`src/rtl/pe_tile_driver.sv`:
```
// Gemmini PE transmit driver: expands a tile command into a preload beat plus K compute beats,
// and collects the PE's final per-tile result into a small credit-limited result FIFO.
module pe_tile_driver #(
  parameter int A_W       = 8,
  parameter int B_W       = 20,
  parameter int ID_W      = 3,
  parameter int SHIFT_W   = 5,
  parameter int LEN_W     = 8,
  parameter int RES_DEPTH = 4
) (
  input  logic               clock,
  input  logic               rst_n,
  input  logic               cmd_valid,
  output logic               cmd_ready,
  input  logic [ID_W-1:0]    cmd_id,
  input  logic [LEN_W-1:0]   cmd_len,
  input  logic [SHIFT_W-1:0] cmd_shift,
  input  logic               cmd_dataflow,
  input  logic [B_W-1:0]     cmd_d,
  input  logic               op_valid,
  output logic               op_ready,
  input  logic [A_W-1:0]     op_a,
  input  logic [B_W-1:0]     op_b,
  output logic               pe_in_valid,
  output logic [A_W-1:0]     pe_in_a,
  output logic [B_W-1:0]     pe_in_b,
  output logic [B_W-1:0]     pe_in_d,
  output logic               pe_in_dataflow,
  output logic               pe_in_propagate,
  output logic [SHIFT_W-1:0] pe_in_shift,
  output logic [ID_W-1:0]    pe_in_id,
  output logic               pe_in_last,
  input  logic               pe_out_valid,
  input  logic [B_W-1:0]     pe_out_c,
  input  logic [ID_W-1:0]    pe_out_id,
  input  logic               pe_out_last,
  output logic               res_valid,
  input  logic               res_ready,
  output logic [B_W-1:0]     res_c,
  output logic [ID_W-1:0]    res_id,
  output logic               err_overflow
);

  localparam int CNT_W = $clog2(RES_DEPTH + 1);
  localparam int PTR_W = (RES_DEPTH > 1) ? $clog2(RES_DEPTH) : 1;
  localparam logic [CNT_W-1:0] DEPTH_C  = CNT_W'(RES_DEPTH);
  localparam logic [PTR_W-1:0] PTR_LAST = PTR_W'(RES_DEPTH - 1);

  typedef enum logic [1:0] {
    ST_IDLE    = 2'd0,
    ST_PRELOAD = 2'd1,
    ST_COMPUTE = 2'd2
  } state_t;

  state_t state_reg, state_next;

  logic [ID_W-1:0]    id_reg;
  logic [LEN_W-1:0]   len_reg;
  logic [SHIFT_W-1:0] shift_reg;
  logic               dataflow_reg;
  logic [B_W-1:0]     d_reg;
  logic               prop_reg;
  logic [LEN_W-1:0]   beat_cnt_reg;
  logic [CNT_W-1:0]   outstanding_reg;

  logic               cmd_fire;
  logic               op_fire;
  logic               credit_ok;
  logic [LEN_W-1:0]   eff_len;
  logic [LEN_W-1:0]   beat_cnt_inc;
  logic               beat_last;

  logic [B_W-1:0]     mem_c  [RES_DEPTH];
  logic [ID_W-1:0]    mem_id [RES_DEPTH];
  logic [PTR_W-1:0]   wr_ptr_reg;
  logic [PTR_W-1:0]   rd_ptr_reg;
  logic [CNT_W-1:0]   count_reg;
  logic               fifo_full;
  logic               push;
  logic               pop;
  logic               wr_en;

  // A zero-length command still carries one compute beat.
  assign eff_len      = (len_reg == '0) ? LEN_W'(1) : len_reg;
  assign beat_cnt_inc = beat_cnt_reg + LEN_W'(1);
  assign beat_last    = (beat_cnt_inc == eff_len);
  assign credit_ok    = (outstanding_reg < DEPTH_C);

  always_comb begin
    state_next = state_reg;
    cmd_ready  = 1'b0;
    op_ready   = 1'b0;
    cmd_fire   = 1'b0;
    op_fire    = 1'b0;
    case (state_reg)
      ST_IDLE: begin
        cmd_ready = credit_ok;
        if (cmd_valid && credit_ok) begin
          cmd_fire   = 1'b1;
          state_next = ST_PRELOAD;
        end
      end
      ST_PRELOAD: state_next = ST_COMPUTE;
      ST_COMPUTE: begin
        op_ready = 1'b1;
        if (op_valid) begin
          op_fire = 1'b1;
          if (beat_last) state_next = ST_IDLE;
        end
      end
      default: state_next = ST_IDLE;
    endcase
  end

  always_ff @(posedge clock or negedge rst_n) begin
    if (!rst_n) state_reg <= ST_IDLE;
    else        state_reg <= state_next;
  end

  always_ff @(posedge clock or negedge rst_n) begin
    if (!rst_n) begin
      id_reg          <= '0;
      len_reg         <= '0;
      shift_reg       <= '0;
      dataflow_reg    <= 1'b0;
      d_reg           <= '0;
      prop_reg        <= 1'b0;
      beat_cnt_reg    <= '0;
      pe_in_valid     <= 1'b0;
      pe_in_a         <= '0;
      pe_in_b         <= '0;
      pe_in_d         <= '0;
      pe_in_dataflow  <= 1'b0;
      pe_in_propagate <= 1'b0;
      pe_in_shift     <= '0;
      pe_in_id        <= '0;
      pe_in_last      <= 1'b0;
    end else begin
      // Payload holds through bubbles; only the valid strobe drops.
      pe_in_valid <= 1'b0;
      if (cmd_fire) begin
        id_reg       <= cmd_id;
        len_reg      <= cmd_len;
        shift_reg    <= cmd_shift;
        dataflow_reg <= cmd_dataflow;
        d_reg        <= cmd_d;
        prop_reg     <= ~prop_reg;
      end
      if (state_reg == ST_PRELOAD) begin
        pe_in_valid     <= 1'b1;
        pe_in_a         <= '0;
        pe_in_b         <= '0;
        pe_in_d         <= d_reg;
        pe_in_dataflow  <= dataflow_reg;
        pe_in_propagate <= prop_reg;
        pe_in_shift     <= shift_reg;
        pe_in_id        <= id_reg;
        pe_in_last      <= 1'b0;
        beat_cnt_reg    <= '0;
      end
      if (op_fire) begin
        pe_in_valid     <= 1'b1;
        pe_in_a         <= op_a;
        pe_in_b         <= op_b;
        pe_in_d         <= '0;
        pe_in_dataflow  <= dataflow_reg;
        pe_in_propagate <= prop_reg;
        pe_in_shift     <= shift_reg;
        pe_in_id        <= id_reg;
        pe_in_last      <= beat_last;
        beat_cnt_reg    <= beat_cnt_inc;
      end
    end
  end

  // Outstanding credits count accepted tiles whose result has not yet been popped.
  always_ff @(posedge clock or negedge rst_n) begin
    if (!rst_n) begin
      outstanding_reg <= '0;
    end else begin
      case ({cmd_fire, pop})
        2'b10:   outstanding_reg <= outstanding_reg + CNT_W'(1);
        2'b01:   if (outstanding_reg != '0) outstanding_reg <= outstanding_reg - CNT_W'(1);
        default: outstanding_reg <= outstanding_reg;
      endcase
    end
  end

  assign fifo_full = (count_reg == DEPTH_C);
  assign push      = pe_out_valid && pe_out_last;
  assign pop       = (count_reg != '0) && res_ready;
  assign wr_en     = push && (!fifo_full || pop);

  always_ff @(posedge clock) begin
    if (wr_en) begin
      mem_c[wr_ptr_reg]  <= pe_out_c;
      mem_id[wr_ptr_reg] <= pe_out_id;
    end
  end

  always_ff @(posedge clock or negedge rst_n) begin
    if (!rst_n) begin
      wr_ptr_reg   <= '0;
      rd_ptr_reg   <= '0;
      count_reg    <= '0;
      err_overflow <= 1'b0;
    end else begin
      if (wr_en) wr_ptr_reg <= (wr_ptr_reg == PTR_LAST) ? '0 : wr_ptr_reg + PTR_W'(1);
      if (pop)   rd_ptr_reg <= (rd_ptr_reg == PTR_LAST) ? '0 : rd_ptr_reg + PTR_W'(1);
      case ({wr_en, pop})
        2'b10:   count_reg <= count_reg + CNT_W'(1);
        2'b01:   count_reg <= count_reg - CNT_W'(1);
        default: count_reg <= count_reg;
      endcase
      if (push && fifo_full && !pop) err_overflow <= 1'b1;
    end
  end

  assign res_valid = (count_reg != '0);
  assign res_c     = mem_c[rd_ptr_reg];
  assign res_id    = mem_id[rd_ptr_reg];

endmodule
```
`config.mk`:
```
export PLATFORM = ihp-sg13g2
export DESIGN_NAME = pe_tile_driver
export DESIGN_NICKNAME = d
export VERILOG_FILES = /design/src/rtl/pe_tile_driver.sv
export SDC_FILE = /design/constraint.sdc
export NUM_CORES = 1
export LEC_CHECK = 0
export BUFFER_PORTS_ARGS = -buffer_cell sg13g2_buf_2
export CAP_MARGIN = 20
export CORE_ASPECT_RATIO = 0.6
export CORE_MARGIN = 18
export CORE_UTILIZATION = 48
export DETAILED_ROUTE_END_ITERATION = 10
export PLACE_DENSITY = 0.74
export SKIP_LAST_GASP = 1
export SLEW_MARGIN = 20
export SYNTH_ARGS = -nofsm -noshare
export SYNTH_HDL_FRONTEND = slang
export SYNTH_SLANG_ARGS = --single-unit
```
`constraint.sdc`:
```
create_clock -name clock -period 2.6 [get_ports clock]
set_input_delay 0 -clock clock [delete_from_list [all_inputs] [get_ports clock]]
set_output_delay 0 -clock clock [all_outputs]
set_load 0.01 [all_outputs]
```
# After elaboration in Yosys (flattened, before gate mapping)
# Memories as Yosys holds them, arrays and structs flattened.
# Cells that the tools add are included.
# Widths: inputs -> output; s select.
# word_totals
ff_bits	119
latchBits	0
ramBits	92
romBits	0
inputBits	95
out_inout_bits	87
memories	2
# memory_table
name	words	word_bits	rd	rd_clocked_by_memory_dff	wr	line_no	text
mem_c	4	20	1	0	1	73	logic [B_W-1:0] mem_c [RES_DEPTH];
mem_id	4	3	1	0	1	74	logic [ID_W-1:0] mem_id [RES_DEPTH];
# op_classes
n_addsub	7
multipliers	0
n_div	0
magnitude_cmp	1
eq_ne	14
shifts	0
mux	37
bitwise	1
n_reduce_logical	18
# ops
cell	count
$mux 20	4
$mux 8	4
$mux 1	16
$pmux 3 s2	2
$eq 2x2->1 const B	5
$mux 2	5
$mux 5	2
$mux 3	3
$add 8x1->8 const B	1
$eq 8x8->1	1
$logic_not 8->1	1
$ne 2x2->1 const B	4
$add 3x1->3 const B	2
$eq 2x1->1 const B	3
$logic_and 1x1->1	6
$pmux 2 s3	1
$reduce_bool 2->1	3
$reduce_bool 3->1	2
$sub 3x1->3 const B	2
$add 2x1->2 const B	2
$eq 3x3->1 const B	1
$lt 3x3->1 const B	1
$reduce_and 3->1	1
$logic_not 1->1	2
other kinds (4)	4

# Longest topological paths before layout
# Gate-level depths: netlist of the first run.
# logic_depth
word_depth	7
depth_mapped	8
ltp_nobuf	6

# Least setup slack after synthesis of the first run
# No wires, ideal clock.
# synth_path
path_type	flip-flop to flip-flop
startpoint	register count_reg[2]
endpoint	memory mem_c[0][0]
setup_time_ps	122
t_arrival_ps	989
required_time_ps	2478
slack_ps	1489
path_stages_with_launch	8
path_cell_list	dfrbpq_1 > buf_8 > nor2b_2 > a21oi_2 > inv_2 > nor3_2 > buf_8 > mux2_1
# synth_via
elab_chain_cells	6
word_cells_on_any_way	8
cone_classes	eq/ne: 1; mux: 2; reduce/logical: 5
# synth_rtl
element	line_no	text
start: declaration	77	logic [CNT_W-1:0] count_reg;
start signal: assignment	211	2'b10: count_reg <= count_reg + CNT_W'(1);
start signal: assignment	212	2'b01: count_reg <= count_reg - CNT_W'(1);
start signal: assignment	213	default: count_reg <= count_reg;
$eq 3x3->1 or $reduce_bool 3->1 (tied branches)	189, 191	
$logic_not 1->1 or $logic_and 1x1->1 (tied branches)	192, 191	
$logic_or 1x1->1 *	192	assign wr_en = push && (!fifo_full || pop);
$logic_and 1x1->1 *	192	
$mux 1 *	195	if (wr_en) begin
$mux 1 (implied by the code) *	196	mem_c[wr_ptr_reg] <= pe_out_c;
end: declaration	73	
# Mark *: on every way between the ends. The rest lies on a longest branch, timed or not.

# Worst setup path in the final report of the first run
# layout_path
startpoint	register count_reg[1]
endpoint	memory mem_id[2][1]
# layout_via
elab_chain_cells	6
word_cells_on_any_way	8
cone_classes	eq/ne: 1; mux: 2; reduce/logical: 5
# layout_rtl
element	line_no	text
$eq 3x3->1 or $reduce_bool 3->1 (tied branches)	189, 191	
$logic_not 1->1 or $logic_and 1x1->1 (tied branches)	192, 191	
$logic_or 1x1->1 *	192	
$logic_and 1x1->1 *	192	
$mux 1 *	195	
$mux 1 (implied by the code) *	197	mem_id[wr_ptr_reg] <= pe_out_id;
end: declaration	74	
# Marked as above.

==> impl_metrics.yaml, run 1 <==
clock_tree:
  cts_buffer_depth: 3
  cts_made_buffers: 32
  postCtsSetupBuffers: 0
  clk_latency_ps: 290
  h-tree-depth: 2
  cts_tree: "built"
  clkSinkCount: 211
  cts_root_buffer: "buf_8"
  path_clk_slew_ps: 30
placement:
  dp.cells: 1030
  gp_congestion: 0.496
  io_buffers: 181
  hpwl_um: 24300
route:
  drtPass1Iterations: 4
  via_count: 6607
  ant_nets: 0
  wire_per_inst_um: 28.4
  wl_metal3_um: 14700
  avgViaCountPerCell: 5.71
  wl_um: 32900
  wl_metal2_um: 17800
  wl_metal4_um: 401
  route.detailed.drc: 0
  drt_iter0_markers: 265
power:
  seq_power_share_pct: 54.1
  vdd_ir_drop_max_mv: 5.74
  pwr-share-clk_pct: 20.7
  netSwitchingPower_uw: 2920
  power_density_nw_per_um2: 586
  p_int_uw: 10000
  netSwitchingFraction_pct: 22.5
  combinationalPowerShare_pct: 25.2
  p_leak_uw: 0.973
sta:
  fanout_violations: 0
  fmax_ghz: 0.626
  period_share_pct: 61.4
  slew_headroom_pct: 79.5
  whs_ps: 245
  finClkSkew_ps: 8.28
  min_period_ps: 1600
  setup_viol: 0
  worstMarginPinSlew_ps: 514
  setup_tns_ps: 0
  drv_slew: 0
  final_hold_viol_count: 0
  rsz0062_at_grt: "no"
final_layout:
  regMostFlops: "mem_c"
  final_cell_mix: "dfrbpq_1 (211), buf_2 (184), mux2_1 (118)"
  fin_nets: 1253
  final_util_pct: 63.7
  mostFrequentLayoutCell: "dfrbpq_1"
  diodes: 0
  area.growth.synth_to_final_pct: 31.0
  final_cells: 1158
  largest_reg_flops: 80
  drive_gt1_share_pct: 19.9
yosys:
  ys_seq_area_share_pct: 61.3
  yosys_warnings: 1
  syn-cell-area_um2: 16900
  syn_area_per_cell_um2: 22.9
  synth_seq_cells: 211
  yosys.cell_types.count: 36
  syn_inst: 737
floorplan:
  well_tap_count: 0
  coreArea_um2: 34700
  io_pins: 182
  fp-row-count: 38
  dieWidth_um: 278
  die_y_um: 181
  initial_utilization_pct: 48.6
  die_area_um2: 50400
hold_path:
  hold_path.startpoint: "cmd_d[10]"
  min_path_cells: 4
  holdPathEnd: "d_reg[10]$_DFFE_PN0P_"
  min_path_type: "in2reg"
grt:
  grt_max_degree: 9
  grt_pass1_wl_um: 50500
  grt_usage_pct: 8.40
  antenna_found_initial: 0
  first_global_vias: 7248
  grt-ovfl-total: 0
run:
  drv_cap: 0
worst_setup_path:
  arrival_ps: 1770
  r2r_start: "count_reg[1]$_DFFE_PN0P_"
  ff2ff_path_depth: 6
  endpoint_kind: "flop"
  rr_endpoint: "mem_id[2][1]$_DFFE_PP_"
  start_kind: "flop"
  cp_data_required_time_ps: 2780
  crit_fanout: 8
  crit_type: "reg2reg"
  r2r_slack_ps: 1000
run_status:
  status: "finished clean"
## synthesized netlist by cell type (all sizes together)
cell type / instances / share of area, %
mux2: 121 / 13
nor2b: 9 / 0.53
or4: 1 / 0.086
nand2: 37 / 1.7
or2: 1 / 0.054
a21oi: 12 / 0.68
xnor2: 8 / 0.69
nor3: 10 / 0.58
nor4: 2 / 0.13
buf: 55 / 3.6
and4: 2 / 0.17
and3: 2 / 0.15
nand3: 54 / 2.9
nor2: 6 / 0.26
a221oi: 2 / 0.17
nand3b: 3 / 0.23
a21o: 5 / 0.38
and2: 8 / 0.43
o21ai: 92 / 4.9
a22oi: 4 / 0.26
nand4: 1 / 0.065
mux4: 23 / 5.2
inv: 59 / 1.9
dfrbpq: 211 / 61
nand2b: 4 / 0.22
xor2: 4 / 0.34
tiehi: 1 / 0.043
## cell type report
type / count / area [µm²]
inverters: 59 / 325
multi-input cells: 411 / 5600
repair buffers: 351 / 3730
clock buffers: 34 / 1430
fillers: 1615 / 12600
flip-flops and latches: 211 / 10300
tie cells: 92 / 668
## worst max path at each step
| stage | depth (start not counted) | from | to | slack, ps |
|---|---|---|---|---|
| after detailed placement | 6 | count_reg[1]$_DFFE_PN0P_ | mem_c[2][5]$_DFFE_PP_ | 990 |
| after floorplan | 7 | count_reg[2]$_DFFE_PN0P_ | mem_c[0][0]$_DFFE_PP_ | 1490 |
| after global routing | 6 | count_reg[1]$_DFFE_PN0P_ | mem_c[2][5]$_DFFE_PP_ | 850 |
| after CTS | 4 | rd_ptr_reg[0]$_DFFE_PN0P_ | res_c[8] | 960 |
| final | 6 | count_reg[1]$_DFFE_PN0P_ | mem_id[2][1]$_DFFE_PP_ | 1000 |
| after global placement | 6 | count_reg[1]$_DFFE_PN0P_ | mem_c[2][1]$_DFFE_PP_ | 1050 |
## kinds of logic after synthesis
| family | share of synthesized area (%) |
|---|---|
| XOR/XNOR | 1.03 |
| AO/OA/AOI/OAI | 6.43 |
| other | 0.0430 |
| AND/OR/NAND/NOR | 7.47 |
| buffers and inverters | 5.51 |
| multiplexers | 18.2 |
| flip-flops | 61.3 |
## worst max-delay path, cell delays in order, from the launching register on
cell      delay, ps
dfrbpq_1        250
nor2_1          100
a21oi_2         150
nand3b_1        420
buf_1           210
buf_1           180
mux2_1          170
## power groups by stage
| stage | combinational [µW] | sequential [µW] | clock [µW] |
|---|---|---|---|
| 2_1_floorplan | 2140 | 6900 | 0 |
| 3_3_place_gp | 3130 | 7010 | 0 |
| 3_5_place_dp | 3190 | 7040 | 0 |
| 4_1_cts | 3300 | 7010 | 2710 |
| 5_1_grt | 3560 | 7120 | 2810 |
| 6_report | 3260 | 7010 | 2680 |
## per-stage QoR
| step | setup slack [ps] | cell area [µm²] | power [µW] |
|---|---|---|---|
| floorplan | 1490 | 17500 | 9040 |
| global placement | 1050 | 19100 | 10100 |
| detailed placement | 988 | 19100 | 10200 |
| CTS | 959 | 22100 | 13000 |
| global route | 855 | 22100 | 13500 |
| finish | 1000 | 22100 | 12900 |
## routing by layer
layer	track usage, %	up-vias	share of wire, %
Metal2	20.4	3035	54
Metal4	0	0	1.2
Metal3	13.9	69	45
Metal5	0	-	0
Metal1	-	3503	-
## what timing repair did
action,4_1_cts,5_1_grt
hold endpoints to repair,164,0
hold buffers,94,0
resized for setup,0,0
Note: power is estimated with default switching activity, not from simulation.
==> run 2: changes to the inputs <==
- clock period: 2.6 -> 1.6 ns (I/O delays scaled with it)
==> impl_metrics.yaml, run 2 (same netlist as run 1, synthesis figures left out) <==
run_status:
  status: "finished clean"
final_layout:
  mostFrequentLayoutCell: "dfrbpq_1"
  fin_nets: 1267
  diodes: 0
  final_cell_mix: "dfrbpq_1 (211), buf_2 (186), mux2_1 (118)"
  area.growth.synth_to_final_pct: 32.1
  regMostFlops: "mem_c"
  nFillCells: 1625
  largest_reg_flops: 80
  drive_gt1_share_pct: 20.4
clock_tree:
  clkSinkCount: 211
  path_clk_slew_ps: 30
  post_cts_resized: 0
  cts_made_buffers: 32
  postCtsSetupBuffers: 0
  cts_tree: "built"
  cts_root_buffer: "buf_8"
  holdBufCountCts: 94
  clk_latency_ps: 290
  h-tree-depth: 2
  cts_buffer_depth: 3
route:
  wl_um: 32700
  drtPass1Iterations: 4
  avgViaCountPerCell: 5.67
  ant_nets: 0
  wl_metal4_um: 649
  via_count: 6651
  wl_metal3_um: 14600
  route.detailed.drc: 0
  wire_per_inst_um: 27.9
  wl_metal2_um: 17500
  drt_iter0_markers: 281
worst_setup_path:
  crit_path_max_incr_delay_ps: 270
  cp_data_required_time_ps: 1770
  crit_buf_inv: 1
  start_kind: "flop"
  crit_chain: "nor2b_2 -> a21oi_2 -> nand2_2 -> or2_1 -> buf_1 -> mux2_1"
  crit_slowest_cell: "buf_1"
  crit_type: "reg2reg"
  arrival_ps: 1560
  crit_fanout: 8
  critPathTopFamily: "simple AND/OR/NAND/NOR gates"
  endpoint_kind: "flop"
sta:
  min_period_ps: 1390
  slew_headroom_pct: 85.4
  drv_slew: 0
  rsz0062_at_grt: "no"
  final_hold_viol_count: 0
  fmax_ghz: 0.718
  setup_viol: 0
  fanout_violations: 0
  whs_ps: 246
  setup_tns_ps: 0
  finClkSkew_ps: 5.79
  worstMarginPinSlew_ps: 366
  period_share_pct: 87.0
grt:
  first_global_vias: 7324
  grt-ovfl-total: 0
  grt_pass1_wl_um: 50700
  grt_max_degree: 9
  antenna_found_initial: 0
  grt_usage_pct: 8.37
power:
  power_density_nw_per_um2: 946
  vdd_ir_drop_max_mv: 20.6
  seq_power_share_pct: 54.2
  netSwitchingPower_uw: 4720
  p_leak_uw: 0.960
  pwr-share-clk_pct: 20.6
  netSwitchingFraction_pct: 22.4
  p_int_uw: 16400
  combinationalPowerShare_pct: 25.2
floorplan:
  die_y_um: 181
  die_area_um2: 50400
  coreArea_um2: 34700
  fp-row-count: 38
  io_pins: 182
  initial_utilization_pct: 48.6
  dieWidth_um: 278
  well_tap_count: 0
placement:
  hpwl_um: 24200
  io_buffers: 181
  gp_congestion: 0.499
hold_path:
  min_path_type: "in2reg"
run:
  drv_cap: 0
## run 2: cell count changes in the layout (fill, tap and decap cells not counted)
cell and delta:
buf_1 +6, buf_4 +1, buf_2 +2, buf_8 +5
## run 2: path summary, 6_finish.rpt
kind	slack, ps	to	startpoint	depth (start not counted)
setup / recovery	210	mem_c[1][1]$_DFFE_PP_	count_reg[2]$_DFFE_PN0P_	6
hold / removal	250	d_reg[10]$_DFFE_PN0P_	cmd_d[10]	4
setup reg to reg	210	mem_c[1][1]$_DFFE_PP_	count_reg[2]$_DFFE_PN0P_	6
hold reg to reg	280	prop_reg$_DFFE_PN0P_	prop_reg$_DFFE_PN0P_	1
max in group asynchronous	760	shift_reg[1]$_DFFE_PN0P_	rst_n	4
min in group asynchronous	330	pe_in_id[1]$_DFFE_PN0P_	rst_n	2
## run 2: worst reg2reg max path, delay by kind of cell, from the launching register on
family / cells / stage delay [ps]
muxes: 1 / 230
AOI/OAI and AO/OA: 1 / 130
and+or+nand+nor: 3 / 400
buffers and inverters: 1 / 270
DFF: 1 / 240
## run 2: through the flow
step           setup WS, ps  power [µW]  util, %  cell area [µm²]  cells
6_report                207       21100     64.3            22300   1172
3_3_place_gp            260       16600     55.7            19300   1044
3_5_place_dp            205       16700     55.7            19300   1044
5_1_grt                 122       22000     64.3            22300   1172
2_1_floorplan           489       14700        -            17500    828
4_1_cts                 197       21200     64.3            22300   1172
## run 2: power by group through the flow
stage	clock [µW]	combinational (µW)	sequential [µW]
2_1_floorplan	0	3480	11200
3_3_place_gp	0	5110	11400
3_5_place_dp	0	5210	11500
4_1_cts	4400	5380	11400
5_1_grt	4580	5820	11600
6_report	4350	5320	11400
## run 2: area by class of cell
class	instances	area, µm²	share of cell area [%]
flip-flops and latches	211	10300	46.4
multi-input cells	411	5600	25.1
repair buffers	365	3930	17.6
clock buffers	34	1430	6.43
tie cells	92	668	3.00
inverters	59	325	1.46
## run 2: routing by layer
metal / track usage [%] / up-vias / share of wire [%]
Metal1: - / 3528 / -
Metal2: 20.0 / 3049 / 53
Metal3: 13.9 / 74 / 45
Metal4: 0.154 / 0 / 2.0
Metal5: 0 / - / 0
==> run 3: changes to the inputs <==
- ABC_AREA: unset -> 1
==> impl_metrics.yaml, run 3 <==
worst_setup_path:
  start_kind: "flop"
  cp_data_required_time_ps: 1600
  crit_chain: "buf_2 -> buf_1 -> buf_1 -> a21oi_1 -> a22oi_1 -> buf_2"
  crit_type: "reg2out"
  r2r_slack_ps: 190
  crit_start: "rd_ptr_reg[0]$_DFFE_PN0P_"
  r2r_start: "count_reg[0]$_DFFE_PN0P_"
  rr_endpoint: "mem_c[1][14]$_DFFE_PP_"
  crit_path_max_incr_delay_ps: 270
  endpoint_kind: "primary output"
  crit_fanout: 8
  critPathCapture: "res_c[18]"
  arrival_ps: 1420
  crit_slowest_cell: "dfrbpq_1"
  ff2ff_path_depth: 9
hold_path:
  min_path_type: "in2reg"
run:
  drv_cap: 0
clock_tree:
  path_clk_slew_ps: 30
  cts_root_buffer: "buf_8"
  cts_tree: "built"
  cts_made_buffers: 32
  clk_latency_ps: 290
  cts_buffer_depth: 3
  h-tree-depth: 2
  clkSinkCount: 211
sta:
  setup_viol: 0
  fanout_violations: 0
  fin_ws_ps: 179
  min_period_ps: 1420
  final_hold_viol_count: 0
  whs_ps: 33.8
  setup_tns_ps: 0
  rsz0062_at_grt: "no"
  worstMarginPinSlew_ps: 250
  fmax_ghz: 0.704
  slew_headroom_pct: 90.0
  period_share_pct: 88.8
  finClkSkew_ps: 4.89
  drv_slew: 0
final_layout:
  area.growth.synth_to_final_pct: 33.6
  drive_gt1_share_pct: 16.9
  diodes: 0
  final_cell_mix: "nand2_1 (223), dfrbpq_1 (211), buf_2 (189)"
  regMostFlops: "mem_c"
  final_cells: 1418
  largest_reg_flops: 80
  fin_nets: 1513
  mostFrequentLayoutCell: "nand2_1"
yosys:
  yosys.area.top_type: "dfrbpq_1"
  ys_seq_area_share_pct: 62.0
  syn-cell-area_um2: 16700
  synthTopCellsByCount: "nand2_1 (223), dfrbpq_1 (211), o21ai_1 (154)"
  yosys_warnings: 1
  synth_area_leaders: "dfrbpq_1 (62%), nand2_1 (9.7%), o21ai_1 (8.4%)"
  syn_area_per_cell_um2: 17.5
  synth_ff_type: "dfrbpq_1"
  yosysTopAreaCellShare_pct: 62.0
  synth_seq_cells: 211
  syn_inst: 954
  yosys.cell_types.count: 27
  yosysMostFrequentCell: "nand2_1"
placement:
  dp.cells: 1293
  hpwl_um: 25900
  dp_slack_ps: 227
  io_buffers: 181
  gp_congestion: 0.519
grt:
  grt_pass1_wl_um: 55600
  first_global_vias: 8084
  grt_max_degree: 9
  grt_usage_pct: 9.24
  grt-ovfl-total: 0
  antenna_found_initial: 0
run_status:
  status: "finished clean"
floorplan:
  io_pins: 182
  coreArea_um2: 33600
  die_y_um: 180
  initial_utilization_pct: 49.7
  dieWidth_um: 277
  fp-row-count: 37
  die_area_um2: 49900
  well_tap_count: 0
power:
  power.total_uw: 16900
  p_leak_uw: 0.881
  power_density_nw_per_um2: 760
  vdd_ir_drop_max_mv: 12.2
route:
  drtPass1Iterations: 5
  route.detailed.drc: 0
  avgViaCountPerCell: 5.46
  ant_nets: 0
  wire_per_inst_um: 25.4
  via_count: 7748
  drt_iter0_markers: 400
  wl_um: 36000
==> run 3: cell types whose count changed after synthesis, moves of 32 or more <==
cell,previous run,this run
nor2_1,6,38
nand3_1,54,17
o21ai_1,92,154
nand2_1,33,223
a21oi_1,11,73
mux2_1,118,23
inv_1,57,96
==> run 3: logic make-up after synthesis <==
kind of cell           synth area share, %
other                               0.0435
AND/OR/NAND/NOR                       13.7
AO/OA/AOI/OAI                         13.9
multiplexers                          2.50
flip-flops                            62.0
buffers and inverters                 6.64
XOR/XNOR                              1.22
==> run 3: layout make-up <==
cell class / count / area, µm²
clock buffers: 34 / 1430
fillers: 1571 / 11300
inverters: 98 / 537
multi-input cells: 588 / 5230
flip-flops and latches: 211 / 10300
tie cells: 92 / 668
repair buffers: 395 / 4080
==> run 3: how the worst min path moves through the flow <==
stage | end | slack (ps) | cells past startpoint | startpoint
6_report | state_reg[1]$_DFFE_PN0P_ | 30 | 5 | op_valid
5_1_grt | state_reg[1]$_DFFE_PN0P_ | 30 | 5 | op_valid
4_1_cts | state_reg[1]$_DFFE_PN0P_ | 20 | 5 | op_valid
3_5_place_dp | pe_in_b[5]$_DFFE_PN0P_ | 170 | 3 | op_b[5]
3_3_place_gp | pe_in_b[6]$_DFFE_PN0P_ | 160 | 3 | op_b[6]
2_1_floorplan | beat_cnt_reg[0]$_DFFE_PN0P_ | 100 | 0 | rst_n
==> run 3: repair_timing <==
item,4_1_cts,5_1_grt
setup buffers,0,0
resized for setup,0,1
setup endpoints to repair,0,2
hold buffers,91,0
endpoints found under the hold margin,159,0
==> run 3: power breakdown <==
| part | switching, µW | internal [µW] |
|---|---|---|
| clock network | 1500 | 2850 |
| registers | 518 | 8880 |
| logic | 1820 | 1360 |
==> run 3: critical path, delay by kind of cell, from the launching register on <==
| family | cells | cell delay [ps] |
|---|---|---|
| flip-flops | 1 | 270 |
| buffers and inverters | 4 | 610 |
| AO/OA/AOI/OAI | 2 | 250 |
==> run 3: routing by layer <==
layer / share of wire, % / track usage (%) / wire length (µm)
Metal2: 56 / 23.5 / 20000
Metal3: 42 / 14.3 / 15100
Metal4: 2.6 / 0.0855 / 918
Metal5: 0 / 0 / 0
==> run 3: per-stage QoR <==
stage	instance area, µm²	utilization [%]
CTS	22300	66.4
floorplan	17300	-
finish	22300	66.4
global placement	19400	57.7
detailed placement	19400	57.7
global route	22300	66.4
